$ cat src/rtl/toggle_rx.sv
// toggle_rx
//   Receive side of a toggle-handshake clock/reset-domain crossing. The
//   initiator flips req_tgl once per event while holding req_data stable.
//   This block synchronises the toggle, detects each level change, and
//   presents the payload to a valid/ready consumer. It then flips ack_tgl
//   once per accepted event.
//
// Parameters
//   DW          payload width
//   SYNC_STAGES synchronizer depth on req_tgl (2..4)
//   CNT_W       width of the accepted-event counter
//
// Ports
//   clk       sole clock, rising edge
//   reset     synchronous active-low reset
//   req_tgl   request toggle; every level change is one event
//   req_data  payload, stable from req_tgl change until ack_tgl change
//   out_valid event pending toward the consumer
//   out_data  captured payload, valid while out_valid=1
//   out_ready consumer accept (with out_valid at a rising edge)
//   ack_tgl   acknowledge toggle, flips once per accepted event
//   evt_cnt   accepted-event count, wraps modulo 2^CNT_W
//   ovf       sticky flag: an event arrived while one was pending and not
//             being accepted

module toggle_rx #(
  parameter int unsigned DW          = 8,
  parameter int unsigned SYNC_STAGES = 2,
  parameter int unsigned CNT_W       = 8
) (
  input  logic             clk,
  input  logic             reset,
  input  logic             req_tgl,
  input  logic [DW-1:0]    req_data,
  output logic             out_valid,
  output logic [DW-1:0]    out_data,
  input  logic             out_ready,
  output logic             ack_tgl,
  output logic [CNT_W-1:0] evt_cnt,
  output logic             ovf
);

  typedef enum logic {
    IDLE  = 1'b0,
    VALID = 1'b1
  } state_t;

  state_t                 state_q, state_d;
  logic [SYNC_STAGES-1:0] sync_q;
  logic                   prev_q;
  logic [DW-1:0]          data_q;
  logic                   ack_q;
  logic [CNT_W-1:0]       cnt_q;
  logic                   ovf_q;

  logic evt;
  logic capture;
  logic accept;
  logic drop;

  // Next-state and datapath controls
  always_comb begin
    state_d = state_q;
    capture = 1'b0;
    accept  = 1'b0;
    drop    = 1'b0;
    // Event = last sync stage differs from its registered copy. It is gated
    // by reset so that nothing is detected in a reset cycle.
    evt     = reset & (sync_q[SYNC_STAGES-1] ^ prev_q);

    unique case (state_q)
      IDLE: begin
        if (evt) begin
          state_d = VALID;
          capture = 1'b1;
        end
      end
      VALID: begin
        if (out_ready) begin
          accept = 1'b1;
          // A new event on the accepting edge is handed over directly:
          // stay in VALID with the fresh payload and no overflow.
          if (evt) begin
            capture = 1'b1;
          end else begin
            state_d = IDLE;
          end
        end else if (evt) begin
          // Nowhere to put it: drop the new event and flag the violation.
          drop = 1'b1;
        end
      end
      default: state_d = IDLE;
    endcase
  end

  // State and datapath registers
  always_ff @(posedge clk) begin
    if (!reset) begin
      state_q <= IDLE;
      sync_q  <= '0;
      prev_q  <= 1'b0;
      data_q  <= '0;
      ack_q   <= 1'b0;
      cnt_q   <= '0;
      ovf_q   <= 1'b0;
    end else begin
      state_q <= state_d;
      sync_q  <= {sync_q[SYNC_STAGES-2:0], req_tgl};
      prev_q  <= sync_q[SYNC_STAGES-1];
      if (capture) begin
        data_q <= req_data;
      end
      if (accept) begin
        ack_q <= ~ack_q;
        cnt_q <= cnt_q + CNT_W'(1);
      end
      if (drop) begin
        ovf_q <= 1'b1;
      end
    end
  end

  assign out_valid = (state_q == VALID);
  assign out_data  = data_q;
  assign ack_tgl   = ack_q;
  assign evt_cnt   = cnt_q;
  assign ovf       = ovf_q;

endmodule

$ cat config.mk
export PLATFORM = ihp-sg13g2
export DESIGN_NAME = toggle_rx
export DESIGN_NICKNAME = d
export VERILOG_FILES = /design/src/rtl/toggle_rx.sv
export SDC_FILE = /design/constraint.sdc
export NUM_CORES = 1
export LEC_CHECK = 0
export BUFFER_PORTS_ARGS = -buffer_cell sg13g2_buf_2
export CORE_MARGIN = 17
export CORE_UTILIZATION = 35
export CTS_CLUSTER_SIZE = 4
export DETAILED_ROUTE_END_ITERATION = 6
export MAX_ROUTING_LAYER = Metal4
export PLACE_DENSITY_LB_ADDON = 0.05
export SYNTH_ARGS = -nofsm -noshare
export SYNTH_HDL_FRONTEND = slang
export SYNTH_SLANG_ARGS = --single-unit
$ cat constraint.sdc
create_clock -name clk -period 1.95 [get_ports clk]
set_input_delay 0.0975 -clock clk [delete_from_list [all_inputs] [get_ports clk]]
set_output_delay 0.0975 -clock clk [all_outputs]
set_load 0.02 [all_outputs]
==> results of run 1 <==
[cell usage in the layout, fill, tap and decap left out]
| cell | n |
|---|---|
| buf_1 | 3 |
| dfrbpq_1 | 22 |
| xor2_1 | 4 |
| and2_1 | 14 |
| inv_1 | 6 |
| nor3_1 | 2 |
| mux2_1 | 11 |
| nor2_1 | 8 |
| nand3b_1 | 3 |
| and4_1 | 1 |
| o21ai_1 | 3 |
| nand2_1 | 2 |
| buf_4 | 5 |
| nor2b_1 | 1 |
| buf_2 | 30 |
| a21oi_1 | 3 |
| nand4_1 | 1 |
| xnor2_1 | 1 |
| nand3_1 | 3 |
| tiehi | 22 |
[kinds of logic after synthesis]
family	synth area share [%]
AND/OR/NAND/NOR	17.8
AO/OA/AOI/OAI	3.05
multiplexers	11.2
other	0.407
XOR/XNOR	4.07
buffers and inverters	2.95
flip-flops	60.5
[power by group]
group          internal [mW]  switching, mW
Combinational         0.0233         0.0268
Clock                 0.0975         0.0989
Sequential             0.626        0.00513
[layer usage]
layer	up-vias	GRT usage (%)	routed length (um)	share of wire, %
Metal3	8	6.52	1340	46
Metal5	-	-	0	0
Metal2	273	10.4	1570	54
Metal4	0	0	23	0.78
Metal1	401	-	-	-
[through the flow]
step                setup WS [ps]  hold WS, ps  area (um^2)
floorplan                    1040          189         1930
global placement              855          254         2200
detailed placement            807          254         2200
CTS                           783         49.5         2280
global route                  711         48.5         2280
finish                        825         56.3         2280
[area by class of cell]
type | instances | area (um^2)
timing repair buffer | 33 | 294
multi-input combinational | 57 | 644
clock inverter | 2 | 10.9
clock buffer | 5 | 72.6
fill | 292 | 2550
inverter | 4 | 21.8
sequential | 22 | 1080
tie | 22 | 160
[worst max-delay path by stage]
stage | depth (start not counted) | slack, ps | startpoint | end
finish | 3 | 830 | sync_q[1]$_SDFF_PN0_ | out_data[0]$_SDFFE_PN0P_
global route | 3 | 710 | sync_q[1]$_SDFF_PN0_ | out_data[4]$_SDFFE_PN0P_
CTS | 3 | 780 | sync_q[1]$_SDFF_PN0_ | out_data[4]$_SDFFE_PN0P_
detailed placement | 3 | 810 | sync_q[1]$_SDFF_PN0_ | out_data[4]$_SDFFE_PN0P_
global placement | 3 | 860 | sync_q[1]$_SDFF_PN0_ | out_data[2]$_SDFFE_PN0P_
floorplan | 3 | 1040 | out_valid$_SDFF_PN0_ | evt_cnt[7]$_SDFFE_PN0P_
[flip-flops by register name, indices dropped and copies added, names as in the netlist]
name / count
out_valid: 1
out_data: 8
ovf: 1
prev_q: 1
ack_tgl: 1
sync_q: 2
evt_cnt: 8
==> impl_metrics.py, run 1 <==
metrics = {
    "die": {
        "ios": 31,
        "rows": 18,
        "die-area_um2": 11100,
        "fp.dieW_um": 105,
        "die_h_um": 105,
        "tap_cells": 0,
        "core_area_um2": 4830,
        "initial_core_util_pct": 36.9,
    },
    "power_and_ir_drop": {
        "p_leak_nw": 168,
        "power.density_nw_per_um2": 385,
        "vdd_drop_max_uv": 1770,
        "power_mw": 0.878,
    },
    "setup_path": {
        "slowest_stage": "nand3b_1",
        "cp_max_fo": 8,
        "crit_type": "flip-flop to flip-flop",
        "r2r_cells": 3,
        "cpPeakStageDelay_ps": 430,
        "cp-end-kind": "flip-flop",
        "cp.arrival_ps": 1200,
        "critPathRequiredTime_ps": 2020,
        "rr_endpoint": "out_data[0]$_SDFFE_PN0P_",
        "cp_top_family": "simple AND/OR/NAND/NOR gates",
        "worstSetupStartpointType": "flip-flop",
        "path_cells": "xor2_1 -> nand3b_1 -> mux2_1",
        "r2r_start": "sync_q[1]$_SDFF_PN0_",
        "cp.buffers_inverters": 0,
        "r2r_setup_slack_ps": 830,
    },
    "global_routing": {
        "grt_pass1_vias": 789,
        "gr-total-overflow": 0,
        "antenna_found_initial": 0,
        "grt_pass1_wl_mm": 4.80,
        "grt_usage_pct": 5.73,
        "grt_max_degree": 9,
    },
    "sta": {
        "final_hold_viol_count": 0,
        "relSlewSlack_pct": 81.2,
        "skew_ps": 2.08,
        "fin_crit_ps": 1120,
        "tns_ps": 0,
        "period_share_pct": 57.7,
        "maxSlewViolCount": 0,
        "worst_pin_slew_ps": 472,
        "fmax_mhz": 889,
        "finalSetupViolCount": 0,
        "rsz0062_at_grt": "no",
        "drv_fanout": 0,
    },
    "logic_synthesis": {
        "synth_seq_cells": 22,
        "synth.cell_area_um2": 1780,
        "synth_flop_cell": "dfrbpq_1",
        "yosysTopAreaCell": "dfrbpq_1",
        "seq_area_frac_synth_pct": 60.5,
        "yosysTopAreaCellShare_pct": 60.5,
        "syn-mean-instance-area_um2": 20.5,
        "synthTopCellsByCount": "22 x dfrbpq_1, 14 x and2_1, 11 x mux2_1, 8 x nor2_1",
        "yosys.cell_count.top_type": "dfrbpq_1",
        "ys_warn_count": 1,
        "yosys-top-cells-area": "dfrbpq_1 60%, mux2_1 11%, and2_1 7.1%, nor2_1 3.3%, xor2_1 3.3%",
        "synthDistinctLibCells": 20,
        "synthCells": 87,
    },
    "drt": {
        "avgViaCountPerCell": 4.70,
        "drtAntennaViolNets": 0,
        "wl_mm": 2.94,
        "num_vias": 682,
        "drcViolationCount": 0,
        "drt-pass1-iter-count": 4,
        "routedWlPerCell_um": 20.3,
        "drt_iter0_markers": 13,
    },
    "cells_and_area": {
        "instances_no_fill": 145,
        "num-nets-final": 157,
        "syn2layout_area_growth_pct": 28.0,
        "diodes": 0,
        "fin_util_pct": 47.2,
        "drive_above_1_share_pct": 24.1,
    },
    "run": {
        "cap_violations": 0,
    },
    "placed_design": {
        "place_congestion": 0.586,
        "io_buffers": 30,
        "post-place-cells": 138,
        "hpwl_mm": 2.33,
    },
    "clocking": {
        "cts_tree": "done",
        "h-tree-depth": 2,
        "cts_hold_buf": 0,
        "insertion_delay_ps": 190,
        "clkTransAtPathRegs_ps": 40,
        "post-cts-setup-buffer-count": 0,
        "cts_buffers": 5,
        "cts_resized": 0,
        "clockBufferDepth": 2,
        "clock-root-buffer": "buf_4",
        "cts_sinks": 22,
    },
    "hold_path": {
        "min_to": "sync_q[0]$_SDFF_PN0_",
        "worstHoldPathCells": 2,
        "hold_start": "req_tgl",
        "worstHoldPathType": "primary input to flip-flop",
    },
    "status": {
        "outcome": "finished clean",
    },
}
Power figures use the tool's default switching activity.
==> run 2, diff against run 1 <==
==> constraint.sdc (replaced) <==
create_clock -name clk -period 1.1 [get_ports clk]
set_input_delay 0.055 -clock clk [delete_from_list [all_inputs] [get_ports clk]]
set_output_delay 0.055 -clock clk [all_outputs]
set_load 0.02 [all_outputs]
==> run 2 against run 1 <==
  * Critical path depth stayed put
  * Cell area is 2.3% higher
  * Sequential cell count stayed put
  * Worst setup slack worse by 660 ps
  * Critical path type unchanged
  * Largest cell class unchanged
==> impl_metrics.py, run 2 (synthesized netlist as in run 1, its figures left out) <==
metrics = {
    "status": {
        "outcome": "finished clean",
    },
    "power_and_ir_drop": {
        "vdd_drop_max_uv": 4690,
        "power.density_nw_per_um2": 670,
        "p_leak_nw": 166,
    },
    "cells_and_area": {
        "diodes": 0,
        "final_common_cell": "buf_2",
        "seq_area_um2": 1080,
        "fill_cells": 289,
        "syn2layout_area_growth_pct": 31.0,
        "multi_input_area_um2": 644,
        "drive_above_1_share_pct": 24.0,
        "num-nets-final": 162,
        "layout_common_cells": "30 x buf_2, 22 x dfrbpq_1, 22 x tiehi",
        "final_area_um2": 2330,
    },
    "drt": {
        "num_vias": 685,
        "routedWlPerCell_um": 20.1,
        "drt_iter0_markers": 17,
        "avgViaCountPerCell": 4.57,
        "wl_mm": 3.01,
        "drcViolationCount": 0,
        "drt-pass1-iter-count": 4,
        "drtAntennaViolNets": 0,
    },
    "setup_path": {
        "crit_start": "out_valid$_SDFF_PN0_",
        "crit_type": "flip-flop to flip-flop",
        "cp_max_fo": 6,
        "cp-end-kind": "flip-flop",
        "critPathRequiredTime_ps": 1180,
        "cp.arrival_ps": 1010,
        "worstSetupStartpointType": "flip-flop",
        "r2r_start": "out_valid$_SDFF_PN0_",
    },
    "global_routing": {
        "grt_pass1_wl_mm": 4.89,
        "antenna_found_initial": 0,
        "grt_max_degree": 9,
        "grt_pass1_vias": 802,
        "grt_usage_pct": 5.89,
        "gr-total-overflow": 0,
    },
    "run": {
        "cap_violations": 0,
    },
    "sta": {
        "rsz0062_at_grt": "no",
        "drv_fanout": 0,
        "period_share_pct": 85.1,
        "timing.hold.ws_ps": 49.8,
        "fin_crit_ps": 936,
        "fmax_mhz": 1070,
        "finalSetupViolCount": 0,
        "final_hold_viol_count": 0,
        "skew_ps": 4.38,
        "tns_ps": 0,
        "worst_pin_slew_ps": 168,
        "relSlewSlack_pct": 93.3,
        "maxSlewViolCount": 0,
    },
    "clocking": {
        "insertion_delay_ps": 190,
        "cts_sinks": 22,
        "cts_tree": "done",
        "clockBufferDepth": 2,
        "clkTransAtPathRegs_ps": 50,
        "cts_resized": 0,
        "clock-root-buffer": "buf_4",
        "cts_buffers": 5,
        "h-tree-depth": 2,
    },
    "placed_design": {
        "hpwl_mm": 2.44,
        "io_buffers": 30,
        "placed_cell_area_um2": 2220,
        "place_congestion": 0.587,
    },
    "die": {
        "die_h_um": 105,
        "initial_core_util_pct": 36.9,
        "core_area_um2": 4830,
        "tap_cells": 0,
        "rows": 18,
        "die-area_um2": 11100,
        "fp.dieW_um": 105,
        "ios": 31,
    },
    "hold_path": {
        "hold_start": "req_data[5]",
        "worstHoldPathType": "primary input to flip-flop",
    },
}
-- run 2: cell count changes in the layout (fill, tap and decap cells not counted), sizes merged --
cell,change
dlygate4sd3,+1
buf,+4
-- run 2: repair_timing --
action	in CTS	in global routing
endpoints found under the setup margin	8	0
hold buffers	0	1
hold endpoints to repair	0	1
setup buffers	1	0
-- run 2: final cells by class --
| type | count | area share, % |
|---|---|---|
| sequential | 22 | 46.2 |
| multi-input combinational | 57 | 27.6 |
| timing repair buffer | 38 | 14.9 |
| tie | 22 | 6.84 |
| clock buffer | 5 | 3.11 |
| inverter | 4 | 0.933 |
| clock inverter | 2 | 0.467 |
-- run 2: worst max-delay path: stages (launching register included) --
cell and delay (ps):
dfrbpq_1 240, nand4_1 200, nor3_1 190, mux2_1 190
-- run 2: per-layer routing --
| layer | track usage, % | vias to the layer above | wire, um |
|---|---|---|---|
| Metal1 | - | 411 | - |
| Metal4 | 0 | 0 | 0 |
| Metal5 | - | - | 0 |
| Metal2 | 10.3 | 274 | 1660 |
| Metal3 | 7.02 | 0 | 1350 |
-- run 2: metrics by stage --
stage          power, mW  util [%]  setup WS [ps]  std cells
6_report            1.56      48.3            164        150
5_1_grt             1.62      48.3           55.3        150
4_1_cts             1.58      47.9            155        149
3_5_place_dp        1.22      45.9           4.40        141
3_3_place_gp        1.22      45.9           6.48        141
2_1_floorplan       1.19         -            186        108
-- run 2: worst paths after layout --
path	end	slack, ps	cells after the start
max	evt_cnt[7]$_SDFFE_PN0P_	160	3
min reg2reg	sync_q[1]$_SDFF_PN0_	260	1
max reg2reg	evt_cnt[7]$_SDFFE_PN0P_	160	3
min	out_data[5]$_SDFFE_PN0P_	50	2
-- run 2: where the power goes --
part,switching [mW],internal [mW]
Combinational,0.0482,0.0449
Clock,0.179,0.173
Sequential,0.00942,1.11
==> run 3, diff against run 2 <==
--- a/config.mk
+++ b/config.mk
@@ -8,6 +8,7 @@
 export BUFFER_PORTS_ARGS = -buffer_cell sg13g2_buf_2
 export CORE_MARGIN = 17
 export CORE_UTILIZATION = 35
+export CTS_BUF_LIST = sg13g2_buf_2
 export CTS_CLUSTER_SIZE = 4
 export DETAILED_ROUTE_END_ITERATION = 6
 export MAX_ROUTING_LAYER = Metal4
==> run 3 against run 2 <==
  * Combinational power hardly changed
  * Clock power is 24% lower
  * Power is 5.8% lower
  * First-iteration DRC count is 5.9% higher
  * Wire length is 0.46% higher
  * Hold slack worse by 12 ps
  * Sequential power hardly changed
  * Largest power group unchanged
  * Critical path depth stayed put
==> impl_metrics.py, run 3 (synthesized netlist as in run 1, its figures left out) <==
metrics = {
    "power_and_ir_drop": {
        "power.density_nw_per_um2": 639,
        "swShare_pct": 15.5,
        "p_int_mw": 1.24,
        "pwr-share-comb_pct": 6.3,
        "p_leak_nw": 167,
        "switchingPower_mw": 0.228,
        "seqPwrFrac_pct": 75.5,
        "clkPwrFrac_pct": 18.2,
        "vdd_drop_max_uv": 4800,
    },
    "clocking": {
        "h-tree-depth": 2,
        "cts_buffers": 5,
        "cts_tree": "done",
        "insertion_delay_ps": 200,
        "clock-root-buffer": "buf_2",
        "clkTransAtPathRegs_ps": 70,
        "clockBufferDepth": 2,
        "cts_sinks": 22,
    },
    "die": {
        "tap_cells": 0,
        "die_h_um": 105,
        "die-area_um2": 11100,
        "rows": 18,
        "fp.dieW_um": 105,
        "core_area_um2": 4830,
        "ios": 31,
        "initial_core_util_pct": 36.9,
    },
    "drt": {
        "wl_metal3_mm": 1.33,
        "routedWlPerCell_um": 20.2,
        "wl_mm": 3.03,
        "drcViolationCount": 0,
        "drt_iter0_markers": 18,
        "num_vias": 678,
        "drt-pass1-iter-count": 4,
        "wl_metal4_um": 27,
        "avgViaCountPerCell": 4.52,
        "wl_metal2_mm": 1.67,
        "drtAntennaViolNets": 0,
    },
    "setup_path": {
        "r2r_setup_slack_ps": 160,
        "critPathRequiredTime_ps": 1190,
        "cp.arrival_ps": 1030,
        "worstSetupStartpointType": "flip-flop",
        "cp_max_fo": 6,
        "cp-end-kind": "flip-flop",
        "crit_type": "flip-flop to flip-flop",
    },
    "sta": {
        "final_hold_viol_count": 0,
        "fin_crit_ps": 943,
        "maxSlewViolCount": 0,
        "finalSetupViolCount": 0,
        "drv_fanout": 0,
        "worst_pin_slew_ps": 168,
        "fmax_mhz": 1060,
        "tns_ps": 0,
        "rsz0062_at_grt": "no",
        "skew_ps": 6.42,
        "period_share_pct": 85.8,
        "timing.hold.ws_ps": 37.8,
        "relSlewSlack_pct": 93.3,
    },
    "placed_design": {
        "hpwl_mm": 2.44,
        "io_buffers": 30,
        "place_congestion": 0.587,
    },
    "global_routing": {
        "grt.busiest_layer": "Metal2",
        "grtUsagemetal2_pct": 10.9,
        "metal4_usage_pct": 0,
        "metal3_usage_pct": 6.82,
        "gr-total-overflow": 0,
        "grt_max_degree": 9,
        "grt_pass1_vias": 806,
        "antenna_found_initial": 0,
        "grt_pass1_wl_mm": 4.94,
        "grt_usage_pct": 5.99,
    },
    "cells_and_area": {
        "seq_area_um2": 1080,
        "layout_common_cells": "35 x buf_2, 22 x dfrbpq_1, 22 x tiehi",
        "multi_input_area_um2": 644,
        "fin_util_pct": 47.7,
        "drive_above_1_share_pct": 24.0,
        "num-nets-final": 162,
        "diodes": 0,
        "fill_cells": 292,
        "syn2layout_area_growth_pct": 29.4,
        "final_common_cell": "buf_2",
    },
    "run": {
        "cap_violations": 0,
    },
    "status": {
        "outcome": "finished clean",
    },
    "hold_path": {
        "worstHoldPathType": "primary input to flip-flop",
    },
}
[run 3: cell types whose count changed in the layout (fill, tap and decap cells not counted)]
cell | before | now
buf_2 | 30 | 35
buf_4 | 6 | 1
[run 3: repair_timing]
action,in CTS,in global routing
hold buffers,1,0
setup buffers,1,0
endpoints found under the hold margin,1,0
resized for setup,0,0
setup endpoints to repair,8,0
[run 3: critical path: stages, from the launching register on]
cell,delay (ps)
dfrbpq_1,250
nand4_1,200
nor3_1,190
mux2_1,190
[run 3: final timing paths]
check	from	endpoint	depth (start not counted)
setup reg to reg	out_valid$_SDFF_PN0_	evt_cnt[7]$_SDFFE_PN0P_	3
hold reg to reg	sync_q[0]$_SDFF_PN0_	sync_q[1]$_SDFF_PN0_	1
setup / recovery	out_valid$_SDFF_PN0_	evt_cnt[7]$_SDFFE_PN0P_	3
hold / removal	req_data[5]	out_data[5]$_SDFFE_PN0P_	2
[run 3: metrics by stage]
| step | power [mW] | cell area [um^2] | instances | worst slack [ps] |
|---|---|---|---|---|
| detailed placement | 1.22 | 2220 | 141 | 4.40 |
| CTS | 1.49 | 2310 | 150 | 145 |
| global placement | 1.22 | 2220 | 141 | 6.48 |
| global route | 1.53 | 2310 | 150 | 46.3 |
| floorplan | 1.19 | 1930 | 108 | 186 |
| finish | 1.47 | 2310 | 150 | 157 |
[run 3: cell type report]
class                   count  area share [%]
flip-flops and latches     22            46.7
multi-input cells          57            27.9
repair buffers             38            15.0
tie cells                  22            6.92
clock buffers               5            1.97
inverters                   4           0.944
clock inverters             2           0.472
[run 3: routing by layer]
metal	share of wire (%)	up-vias
Metal4	0.89	0
Metal1	-	407
Metal3	44	3
Metal5	0	-
Metal2	55	268
[run 3: power groups by stage]
stage	clock network [mW]	registers, mW	logic (mW)
2_1_floorplan	0	1.14	0.0424
3_3_place_gp	0	1.13	0.0898
3_5_place_dp	0	1.13	0.0901
4_1_cts	0.282	1.11	0.0938
5_1_grt	0.316	1.11	0.103
6_report	0.268	1.11	0.0932
